File: src/rtl/div_fmt_pkg.sv
// Shared types and constants for the divider result BCD formatter.
package div_fmt_pkg;
    typedef enum logic [1:0] {IDLE, CONV, HOLD} state_t;

    localparam int unsigned W_DEF          = 16;
    localparam int unsigned DIGITS_DEF     = 5;
    localparam int unsigned BCD_ADJ_THRESH = 5;
    localparam int unsigned BCD_ADJ_ADD    = 3;
endpackage

File: src/rtl/bcd_dabble_lane.sv
// One shift-add-3 conversion lane: binary shift register plus packed BCD accumulator.
module bcd_dabble_lane
    import div_fmt_pkg::*;
#(
    parameter int unsigned W      = W_DEF,
    parameter int unsigned DIGITS = DIGITS_DEF
) (
    input  logic                  clk,
    input  logic                  reset,
    input  logic                  load,
    input  logic                  step,
    input  logic [W-1:0]          din,
    output logic [4*DIGITS-1:0]   bcd
);

    logic [W-1:0]        bin;
    logic [4*DIGITS-1:0] acc;
    logic [4*DIGITS-1:0] adj;

    // Each nibble is adjusted independently; the +3 wraps within 4 bits.
    always_comb begin
        adj = acc;
        for (int unsigned d = 0; d < DIGITS; d++) begin
            if (acc[4*d +: 4] >= 4'(BCD_ADJ_THRESH))
                adj[4*d +: 4] = acc[4*d +: 4] + 4'(BCD_ADJ_ADD);
        end
    end

    always_ff @(posedge clk or negedge reset) begin
        if (!reset) begin
            bin <= '0;
            acc <= '0;
        end else if (load) begin
            bin <= din;
            acc <= '0;
        end else if (step) begin
            {acc, bin} <= {adj, bin} << 1;
        end
    end

    assign bcd = acc;

endmodule

File: src/rtl/div_bcd_formatter.sv
// Captures divider quotient/remainder, converts both to packed BCD and hands them
// to a valid/ready sink, with a one-entry pending buffer for results arriving while busy.
module div_bcd_formatter
    import div_fmt_pkg::*;
#(
    parameter int unsigned W      = W_DEF,
    parameter int unsigned DIGITS = DIGITS_DEF
) (
    input  logic                  clk,
    input  logic                  reset,
    input  logic [W-1:0]          qt,
    input  logic [W-1:0]          rm,
    input  logic                  ordy,
    input  logic                  out_ready,
    input  logic                  err_clr,
    output logic [4*DIGITS-1:0]   q_bcd,
    output logic [4*DIGITS-1:0]   r_bcd,
    output logic                  bcd_valid,
    output logic                  busy,
    output logic                  ovf_err
);

    localparam int unsigned CW = $clog2(W);

    state_t         state, state_nxt;
    logic [CW-1:0]  cnt;
    logic           pending_v;
    logic [W-1:0]   pend_q, pend_r;

    logic           lane_load, lane_step, use_pend;
    logic           pend_wr, pend_clr, ovf_set;
    logic [W-1:0]   q_din, r_din;

    always_ff @(posedge clk or negedge reset) begin
        if (!reset) state <= IDLE;
        else        state <= state_nxt;
    end

    // In HOLD with a handshake, a buffered result always goes first; a new ordy
    // then refills the buffer instead of raising an error.
    always_comb begin
        state_nxt = state;
        lane_load = 1'b0;
        lane_step = 1'b0;
        use_pend  = 1'b0;
        pend_wr   = 1'b0;
        pend_clr  = 1'b0;
        ovf_set   = 1'b0;
        case (state)
            IDLE: begin
                if (ordy) begin
                    lane_load = 1'b1;
                    state_nxt = CONV;
                end
            end
            CONV: begin
                lane_step = 1'b1;
                if (cnt == '0) state_nxt = HOLD;
                if (ordy) begin
                    if (pending_v) ovf_set = 1'b1;
                    else           pend_wr = 1'b1;
                end
            end
            HOLD: begin
                if (out_ready) begin
                    if (pending_v) begin
                        lane_load = 1'b1;
                        use_pend  = 1'b1;
                        state_nxt = CONV;
                        if (ordy) pend_wr  = 1'b1;
                        else      pend_clr = 1'b1;
                    end else if (ordy) begin
                        lane_load = 1'b1;
                        state_nxt = CONV;
                    end else begin
                        state_nxt = IDLE;
                    end
                end else if (ordy) begin
                    if (pending_v) ovf_set = 1'b1;
                    else           pend_wr = 1'b1;
                end
            end
            default: state_nxt = IDLE;
        endcase
    end

    always_comb begin
        bcd_valid = (state == HOLD);
        busy      = (state != IDLE) || pending_v;
    end

    always_ff @(posedge clk or negedge reset) begin
        if (!reset) begin
            cnt       <= '0;
            pending_v <= 1'b0;
            pend_q    <= '0;
            pend_r    <= '0;
            ovf_err   <= 1'b0;
        end else begin
            if (lane_load)
                cnt <= CW'(W - 1);
            else if (lane_step && cnt != '0)
                cnt <= cnt - 1'b1;

            if (pend_wr) begin
                pend_q    <= qt;
                pend_r    <= rm;
                pending_v <= 1'b1;
            end else if (pend_clr) begin
                pending_v <= 1'b0;
            end

            if (ovf_set)      ovf_err <= 1'b1;
            else if (err_clr) ovf_err <= 1'b0;
        end
    end

    assign q_din = use_pend ? pend_q : qt;
    assign r_din = use_pend ? pend_r : rm;

    bcd_dabble_lane #(.W(W), .DIGITS(DIGITS)) u_lane_q (
        .clk   (clk),
        .reset (reset),
        .load  (lane_load),
        .step  (lane_step),
        .din   (q_din),
        .bcd   (q_bcd)
    );

    bcd_dabble_lane #(.W(W), .DIGITS(DIGITS)) u_lane_r (
        .clk   (clk),
        .reset (reset),
        .load  (lane_load),
        .step  (lane_step),
        .din   (r_din),
        .bcd   (r_bcd)
    );

endmodule

File: config.mk
export PLATFORM = asap7
export DESIGN_NAME = div_bcd_formatter
export DESIGN_NICKNAME = d
export VERILOG_FILES = /design/src/rtl/div_fmt_pkg.sv /design/src/rtl/bcd_dabble_lane.sv /design/src/rtl/div_bcd_formatter.sv
export SDC_FILE = /design/constraint.sdc
export NUM_CORES = 1
export LEC_CHECK = 0
export BUFFER_PORTS_ARGS = -buffer_cell BUFx2_ASAP7_75t_R
export CORE_ASPECT_RATIO = 0.8
export CORE_MARGIN = 1.2
export CORE_UTILIZATION = 55
export CORNER = WC
export DETAILED_ROUTE_END_ITERATION = 10
export PLACE_DENSITY = 0.77
export RECOVER_POWER = 25
export REMOVE_ABC_BUFFERS = 1
export SYNTH_ARGS = -nofsm -noshare
export SYNTH_HDL_FRONTEND = slang
export SYNTH_SLANG_ARGS = --single-unit
File: constraint.sdc
# times in ps, capacitances in fF
create_clock -name clk -period 900 [get_ports clk]
set_input_delay 180 -clock clk [delete_from_list [all_inputs] [get_ports clk]]
set_output_delay 180 -clock clk [all_outputs]
set_load 0.5 [all_outputs]
==> flow_summary.ini, run 1 <==
[route]
first_iter_violations = 184
route.detailed.drc = 0
wl_mm = 1.85
viasPerCell = 7.69
wl_per_cell_um = 2.07
vias = 6864
dr.pass1.iters = 4
postRouteAntennaNets = 0

[final_layout]
area_growth_pct = 10.1
nets = 841
nFillCells = 870
drive_gt1_frac = 0.214
antenna_cells_inserted = 0

[floorplanning]
coreArea_um2 = 164
start_util = 0.565
die_h_um = 14.0
num_rows = 42
io_pins = 80
die_area_um2 = 237
die_w_um = 16.9

[clock_tree]
ctsHoldBuffers = 0
h-tree-depth = 3
cts_setup_buffers = 0
tritoncts = done
clock-sinks = 112
cts_resized = 0
clock_latency_ps = 100
clock_path_buffers = 2
clkTransAtPathRegs_ps = 44
root_buffer = BUFx4
cts_buffers = 9

[job]
maxCapViolCount = 0

[sta]
holdWs_ps = 82.0
fin_crit_sh = 0.684
worst_pin_slew_ps = 500
drv_slew = 72
hold_violations = 0
clock_skew_ps = 8.24
max_slew_margin = -0.561
grt_setup_unrepaired = no
fmax_ghz = 1.62
setup_viol = 0
tns_ps = 0
final.min_clock_period_ps = 616

[logic_synthesis]
yosys_warnings = 1
synthCells = 663
synth.distinct_cells = 31
synth_seq_cells = 112
synth.area.top_cells = DFFASRHQNx1, AO21x1, INVx1
synth_seq_area_share = 0.458
synth_common_cells = INVx1, DFFASRHQNx1, AO21x1
netlist_area_um2 = 92.7
synth_area_leader_cell = DFFASRHQNx1
synth_comb_area_leader = compound AO/OA/AOI/OAI gates
async_flop_share = 1.00
synth_compound_area_frac = 0.265
synth_flop_cell = DFFASRHQNx1
synth_top_area_share = 0.458
synthSimpleGateAreaFrac = 0.132
synthAdderAreaFrac = 0
synth_area_per_cell_um2 = 0.140
synth_xor_area_frac = 0.0156
yosysMostFrequentCell = INVx1

[hold_path]
hp-class = reg2reg
hp-start = pend_q[2]
hold_depth = 1
holdPathEnd = pend_q[2]

[critical_path]
r2r-start = state[1]
required_ps = 974
cp-start-kind = register
r2r-end = u_lane_r.bcd[15]
critPathKind = reg2reg
end_kind = register
critical_path_arrival_ps = 689
r2r_slack_ps = 284
reg2reg_depth = 5
cp_max_fo = 49

[placed_design]
gp_congestion = 0.577
port_buffers = 79
dp_hpwl_mm = 1.23

[global_routing]
grt_max_degree = 72
first_global_vias = 6224
grt_usage = 0.0964
gr-total-overflow = 0
grt_pass1_wl_mm = 3.01

[power]
power_density_nw_per_um2 = 5160
power_leakage_nw = 916
vdd_ir_drop_max_v = 0.00268

[run_status]
violations = max-slew violations
status = finished with violations
==> cell usage in the layout, fill, tap and decap left out <==
cell type      n
AND4x1        12
AO32x2         1
BUFx8          2
INVx6          1
BUFx10         2
TIEHIx1      112
AND2x4         1
OR3x1          7
XNOR2x2        8
OAI22x1       32
OR2x2          2
INVx1        123
AO32x1        24
AOI21x1        2
BUFx2         88
AO21x1        96
OA21x2         4
DFFASRHQNx1  112
AND3x2         1
BUFx4          9
AND3x1        46
OR4x1          1
AOI22x1        1
NOR2x2         2
INVx5          1
AND2x2         5
NAND2x1       48
OA211x2       13
BUFx3          1
NOR2x1        11
AO22x1         1
OAI21x1        8
BUFx5          1
AO222x2       30
XOR2x2         1
==> per-stage QoR <==
step | instance area [µm²] | setup WS (ps) | utilization | instances | power [mW]
floorplan | 91.1 | 265 | - | 704 | 0.408
global placement | 100 | 297 | 0.610 | 877 | 0.454
detailed placement | 100 | 285 | 0.610 | 877 | 0.461
CTS | 102 | 282 | 0.622 | 893 | 0.525
global route | 102 | 259 | 0.622 | 893 | 0.547
finish | 102 | 284 | 0.622 | 893 | 0.526
==> worst max-delay path by stage <==
stage | startpoint | to | slack (ps) | cells after the start
finish | state[1] | u_lane_r.bcd[15] | 284 | 5
floorplan | state[1] | u_lane_r.bin[14] | 265 | 4
global route | state[1] | u_lane_q.bcd[11] | 259 | 5
detailed placement | state[1] | u_lane_r.bcd[19] | 285 | 5
global placement | state[1] | u_lane_q.bcd[11] | 297 | 5
CTS | state[1] | u_lane_r.bcd[15] | 282 | 5
==> critical path: stages (launching register included) <==
cell,delay [ps]
DFFASRHQNx1,134
BUFx2,101
AND2x2,159
BUFx2,109
AND4x1,57
AO21x1,26
==> power by group <==
group	leakage (nW)	internal, mW	switching (mW)	total, mW
clock network	34.8	0.0294	0.0375	0.0669
logic	615	0.127	0.114	0.241
registers	266	0.175	0.0436	0.218
total	916	0.331	0.195	0.526
==> final cells by class <==
cell class | count | area (µm²) | area share
Clock inverter | 2 | 0.219 | 0.00214
Sequential cell | 112 | 42.5 | 0.416
Tap cell | 84 | 2.45 | 0.0240
Timing Repair Buffer | 89 | 6.55 | 0.0642
Clock buffer | 14 | 1.75 | 0.0171
Tie cell | 112 | 4.90 | 0.0480
Inverter | 123 | 5.38 | 0.0527
Multi-Input combinational cell | 357 | 38.3 | 0.376
==> cell families after synthesis <==
| family | after synthesis |
|---|---|
| and+or+nand+nor | 136 |
| xor gates and xnor gates | 9 |
| buffers and inverters | 193 |
| AOI/OAI and AO/OA | 212 |
| other | 1 |
| DFF | 112 |
==> registers in the layout, summed over array words and instances (netlist names) <==
name          count
pend_r           16
u_lane_q.bin     16
u_lane_r.bin     16
cnt               4
pending_v         1
state             2
u_lane_r.bcd     20
u_lane_q.bcd     20
ovf_err           1
pend_q           16
==> layer usage <==
layer | GRT usage | part of all wire | wire [µm] | vias to the layer above
M1 | - | - | - | 2447
M2 | 0.229 | 0.35 | 655 | 3811
M3 | 0.193 | 0.50 | 925 | 532
M4 | 0.0260 | 0.11 | 206 | 74
M5 | 0.0231 | 0.031 | 58 | 0
M6 | 0 | 0 | 0 | 0
M7 | 0 | 0 | 0 | -
Note: power is estimated with default switching activity, not from simulation.
==> run 2: changes to the inputs <==
Settings changed: ABC_AREA set to 1.
Clock period 900 ps to 570 ps, I/O delays scaled along.
==> flow_summary.ini, run 2 <==
[run_status]
status = finished with violations
violations = max-slew violations

[power]
power_leakage_nw = 934
vdd_ir_drop_max_v = 0.00366
power_density_nw_per_um2 = 9270
finalPower_mw = 1.08

[critical_path]
end_kind = primary output
cp-start-kind = register
critical_path_arrival_ps = 415
cp_max_fo = 29
required_ps = 456
reg2reg_depth = 7
r2r_slack_ps = 63
critPathKind = reg2out

[logic_synthesis]
synthAdderAreaFrac = 0
async_flop_share = 1.00
netlist_area_um2 = 103
synth_top_area_share = 0.413
synthSimpleGateAreaFrac = 0.320
synth.distinct_cells = 24
synth_comb_area_leader = simple AND/OR/NAND/NOR gates
synth_flop_cell = DFFASRHQNx1
yosys_warnings = 1
synth_area_leader_cell = DFFASRHQNx1
synth_seq_area_share = 0.413
yosysMostFrequentCell = NAND2x1
synth_compound_area_frac = 0.160
synthCells = 776
synth_seq_cells = 112
synth.area.top_cells = DFFASRHQNx1, NAND2x1, AOI21x1
synth_area_per_cell_um2 = 0.133
synth_xor_area_frac = 0.0218
synth_common_cells = NAND2x1, INVx1, DFFASRHQNx1

[floorplanning]
start_util = 0.568
num_rows = 44
coreArea_um2 = 181
io_pins = 80
die_area_um2 = 259
die_w_um = 17.7
die_h_um = 14.6

[final_layout]
mostFrequentLayoutCells = NAND2x1, INVx1, DFFASRHQNx1, TIEHIx1, BUFx2
area_growth_pct = 13.5
antenna_cells_inserted = 0
drive_gt1_frac = 0.157
nets = 994
layout_commonest_cell = NAND2x1

[route]
dr.pass1.iters = 3
postRouteAntennaNets = 0
first_iter_violations = 105
viasPerCell = 6.58
wl_per_cell_um = 1.73
route.detailed.drc = 0
vias = 6901
wl_mm = 1.82

[sta]
max_slew_margin = -0.622
fmax_ghz = 1.89
worst_pin_slew_ps = 519
fin_crit_sh = 0.928
grt_setup_unrepaired = no
clock_skew_ps = 8.15
final.min_clock_period_ps = 529
tns_ps = 0
hold_violations = 0
final_critical_path_setup_slack_ps = 41.3
drv_slew = 76
setup_viol = 0

[clock_tree]
clkTransAtPathRegs_ps = 46
tritoncts = done
cts_buffers = 9
clock-sinks = 112
clock_latency_ps = 99
h-tree-depth = 3
clock_path_buffers = 2
root_buffer = BUFx4

[hold_path]
hp-class = in2reg
hold_depth = 2

[placed_design]
gp_congestion = 0.556
pre_cts_ws_ps = 71.8
dp_hpwl_mm = 1.26
port_buffers = 79

[global_routing]
grt_pass1_wl_mm = 3.04
grt_usage = 0.0883
grt_max_degree = 76
gr-total-overflow = 0
first_global_vias = 6377

[job]
maxCapViolCount = 0
run 2: metal layers:
layer | GRT usage | vias up | wire length [µm]
M7 | 0 | - | 0
M6 | 0 | 0 | 0
M5 | 0.0232 | 0 | 55
M4 | 0.0238 | 59 | 175
M3 | 0.165 | 390 | 853
M2 | 0.221 | 3798 | 734
M1 | - | 2654 | -
run 2: area by class of cell:
type / count / area [µm²]
inverters: 124 / 5.47
multi-input cells: 498 / 51.6
clock buffers: 15 / 2.08
flip-flops and latches: 112 / 42.5
well taps: 88 / 2.57
fillers: 1031 / 64.2
repair buffers: 100 / 7.60
tie cells: 112 / 4.90
run 2: worst paths after layout:
kind / start / to
setup / recovery: state[0] / busy
hold / removal: err_clr / ovf_err
setup reg to reg: state[1] / pend_q[0]
hold reg to reg: ovf_err / ovf_err
max in group asynchronous: reset / u_lane_r.bin[5]
min in group asynchronous: reset / pend_q[7]
run 2: worst max-delay path, cell delays in order, from the launching register on:
cell and delay, ps:
DFFASRHQNx1 116, INVx3 24, BUFx2 97, OR3x1 49, BUFx2 28
run 2: logic make-up (layout without fill, tap and decap cells):
family / count (synthesis) / count (layout)
and+or+nand+nor: 345 / 345
buffers and inverters: 165 / 239
AOI/OAI and AO/OA: 139 / 139
DFF: 112 / 112
xor gates and xnor gates: 14 / 14
other: 1 / 112
run 2: power by group:
part	leakage [nW]	switching [mW]	internal (mW)
clock network	38.4	0.0557	0.0545
logic	638	0.350	0.243
registers	258	0.0663	0.312
run 2: through the flow:
| step | instances | hold WS (ps) | instance area, µm² | util |
|---|---|---|---|---|
| after floorplan | 846 | 79.1 | 104 | - |
| after global placement | 1033 | 81.7 | 115 | 0.633 |
| after detailed placement | 1033 | 82.7 | 115 | 0.633 |
| after CTS | 1049 | 16.8 | 117 | 0.645 |
| after global routing | 1049 | 13.1 | 117 | 0.645 |
| final | 1049 | 22.0 | 117 | 0.645 |
run 2: repair_timing:
item                       CTS  global route
gates resized for setup      0             0
hold buffers                 0             0
hold endpoints to repair     0             0
setup endpoints to repair    1             0
setup buffers                1             0
==> run 3: changes to the inputs <==
Settings changed: BUFFER_PORTS_ARGS -buffer_cell BUFx2_ASAP7_75t_R to -buffer_cell BUFx3_ASAP7_75t_R.
==> flow_summary.ini, run 3 (synthesis results as in run 2) <==
[placed_design]
pre_cts_ws_ps = 75.4
port_buffers = 79
gp_congestion = 0.554
dp_hpwl_mm = 1.26

[sta]
drv_slew = 76
worst_pin_slew_ps = 545
max_slew_margin = -0.704
final.min_clock_period_ps = 535
holdWs_ps = 19.6
clock_skew_ps = 7.17
tns_ps = 0
setup_viol = 0
fin_crit_sh = 0.939
hold_violations = 0
fmax_ghz = 1.87
final_critical_path_setup_slack_ps = 34.5
grt_setup_unrepaired = no

[clock_tree]
clock_path_buffers = 2
clkTransAtPathRegs_ps = 44
h-tree-depth = 3
cts_setup_buffers = 0
clock-sinks = 112
cts_buffers = 9
ctsHoldBuffers = 0
tritoncts = done
clock_latency_ps = 97
cts_resized = 0
root_buffer = BUFx4

[route]
first_iter_violations = 116
route.detailed.drc = 0
wl_m2_um = 743
wl_per_cell_um = 1.75
m4_length_um = 177
vias = 6817
viasPerCell = 6.50
wl_mm = 1.83
dr.pass1.iters = 2
postRouteAntennaNets = 0
dr_wl_m3_um = 861

[global_routing]
grt_pass1_wl_mm = 3.03
grt_max_degree = 76
grt_usage = 0.0875
first_global_vias = 6463
gr-total-overflow = 0

[floorplanning]
io_pins = 80
num_rows = 44
die_h_um = 14.6
start_util = 0.568
die_area_um2 = 259
die_w_um = 17.7
coreArea_um2 = 181

[power]
power_density_nw_per_um2 = 9220
finalPower_mw = 1.08
vdd_ir_drop_max_v = 0.00348
power_leakage_nw = 962

[critical_path]
cp_max_fo = 29
max_stage_delay_ps = 120
required_ps = 456
slowest_stage = DFFASRHQNx1
critPathKind = reg2out
cp-start-kind = register
r2r_slack_ps = 72
end_kind = primary output
crit_chain = INVx3, BUFx2, OR3x1, BUFx3
critical_path_arrival_ps = 421

[job]
maxCapViolCount = 0

[hold_path]
hp-class = in2reg

[final_layout]
layout_commonest_cell = NAND2x1
mostFrequentLayoutCells = NAND2x1, INVx1, DFFASRHQNx1, TIEHIx1, BUFx3
nFillCells = 1039
area_growth_pct = 14.1
nets = 995
drive_gt1_frac = 0.156
antenna_cells_inserted = 0

[run_status]
status = finished with violations
violations = max-slew violations
-- run 3: changes by cell type in the layout (fill, tap and decap cells not counted), sizes merged --
| cell | change |
|---|---|
| BUF | -1 |
-- run 3: routing by layer --
| metal | part of all wire | GRT usage |
|---|---|---|
| M2 | 0.41 | 0.215 |
| M3 | 0.47 | 0.168 |
| M4 | 0.097 | 0.0238 |
| M5 | 0.028 | 0.0200 |
| M6 | 0 | 0 |
| M7 | 0 | 0 |
-- run 3: final timing paths --
check                      cells after the start         endpoint     start
min                                            2          ovf_err   err_clr
min reg2reg                                    1          ovf_err   ovf_err
max in group asynchronous                      2  u_lane_r.bcd[4]     reset
max                                            4             busy  state[0]
min in group asynchronous                      1        pend_q[5]     reset
max reg2reg                                    8        pend_q[1]  state[1]
-- run 3: area by class of cell --
| cell class | instances | area (µm²) | area share |
|---|---|---|---|
| multi-input cells | 498 | 51.6 | 0.440 |
| flip-flops and latches | 112 | 42.5 | 0.362 |
| repair buffers | 101 | 8.78 | 0.0748 |
| inverters | 124 | 5.47 | 0.0466 |
| tie cells | 112 | 4.90 | 0.0417 |
| well taps | 88 | 2.57 | 0.0219 |
| clock buffers | 13 | 1.55 | 0.0132 |
-- run 3: critical path: cells and delay by family, from the launching register on --
family,cells,cell delay (ps)
buffers and inverters,3,136
flip-flops,1,120
AND/OR/NAND/NOR,1,67
-- run 3: per-stage QoR --
step                std cells  area (µm²)   util
floorplan                 846         104      -
detailed placement       1033         116  0.640
finish                   1048         117  0.649
global route             1048         117  0.649
global placement         1033         116  0.640
CTS                      1046         117  0.648
-- run 3: power breakdown --
part	internal, mW	leakage, nW	total [mW]	switching, mW
Combinational	0.257	678	0.609	0.351
Sequential	0.312	258	0.380	0.0684
Clock	0.0387	26.6	0.0926	0.0539
Total	0.608	962	1.08	0.473
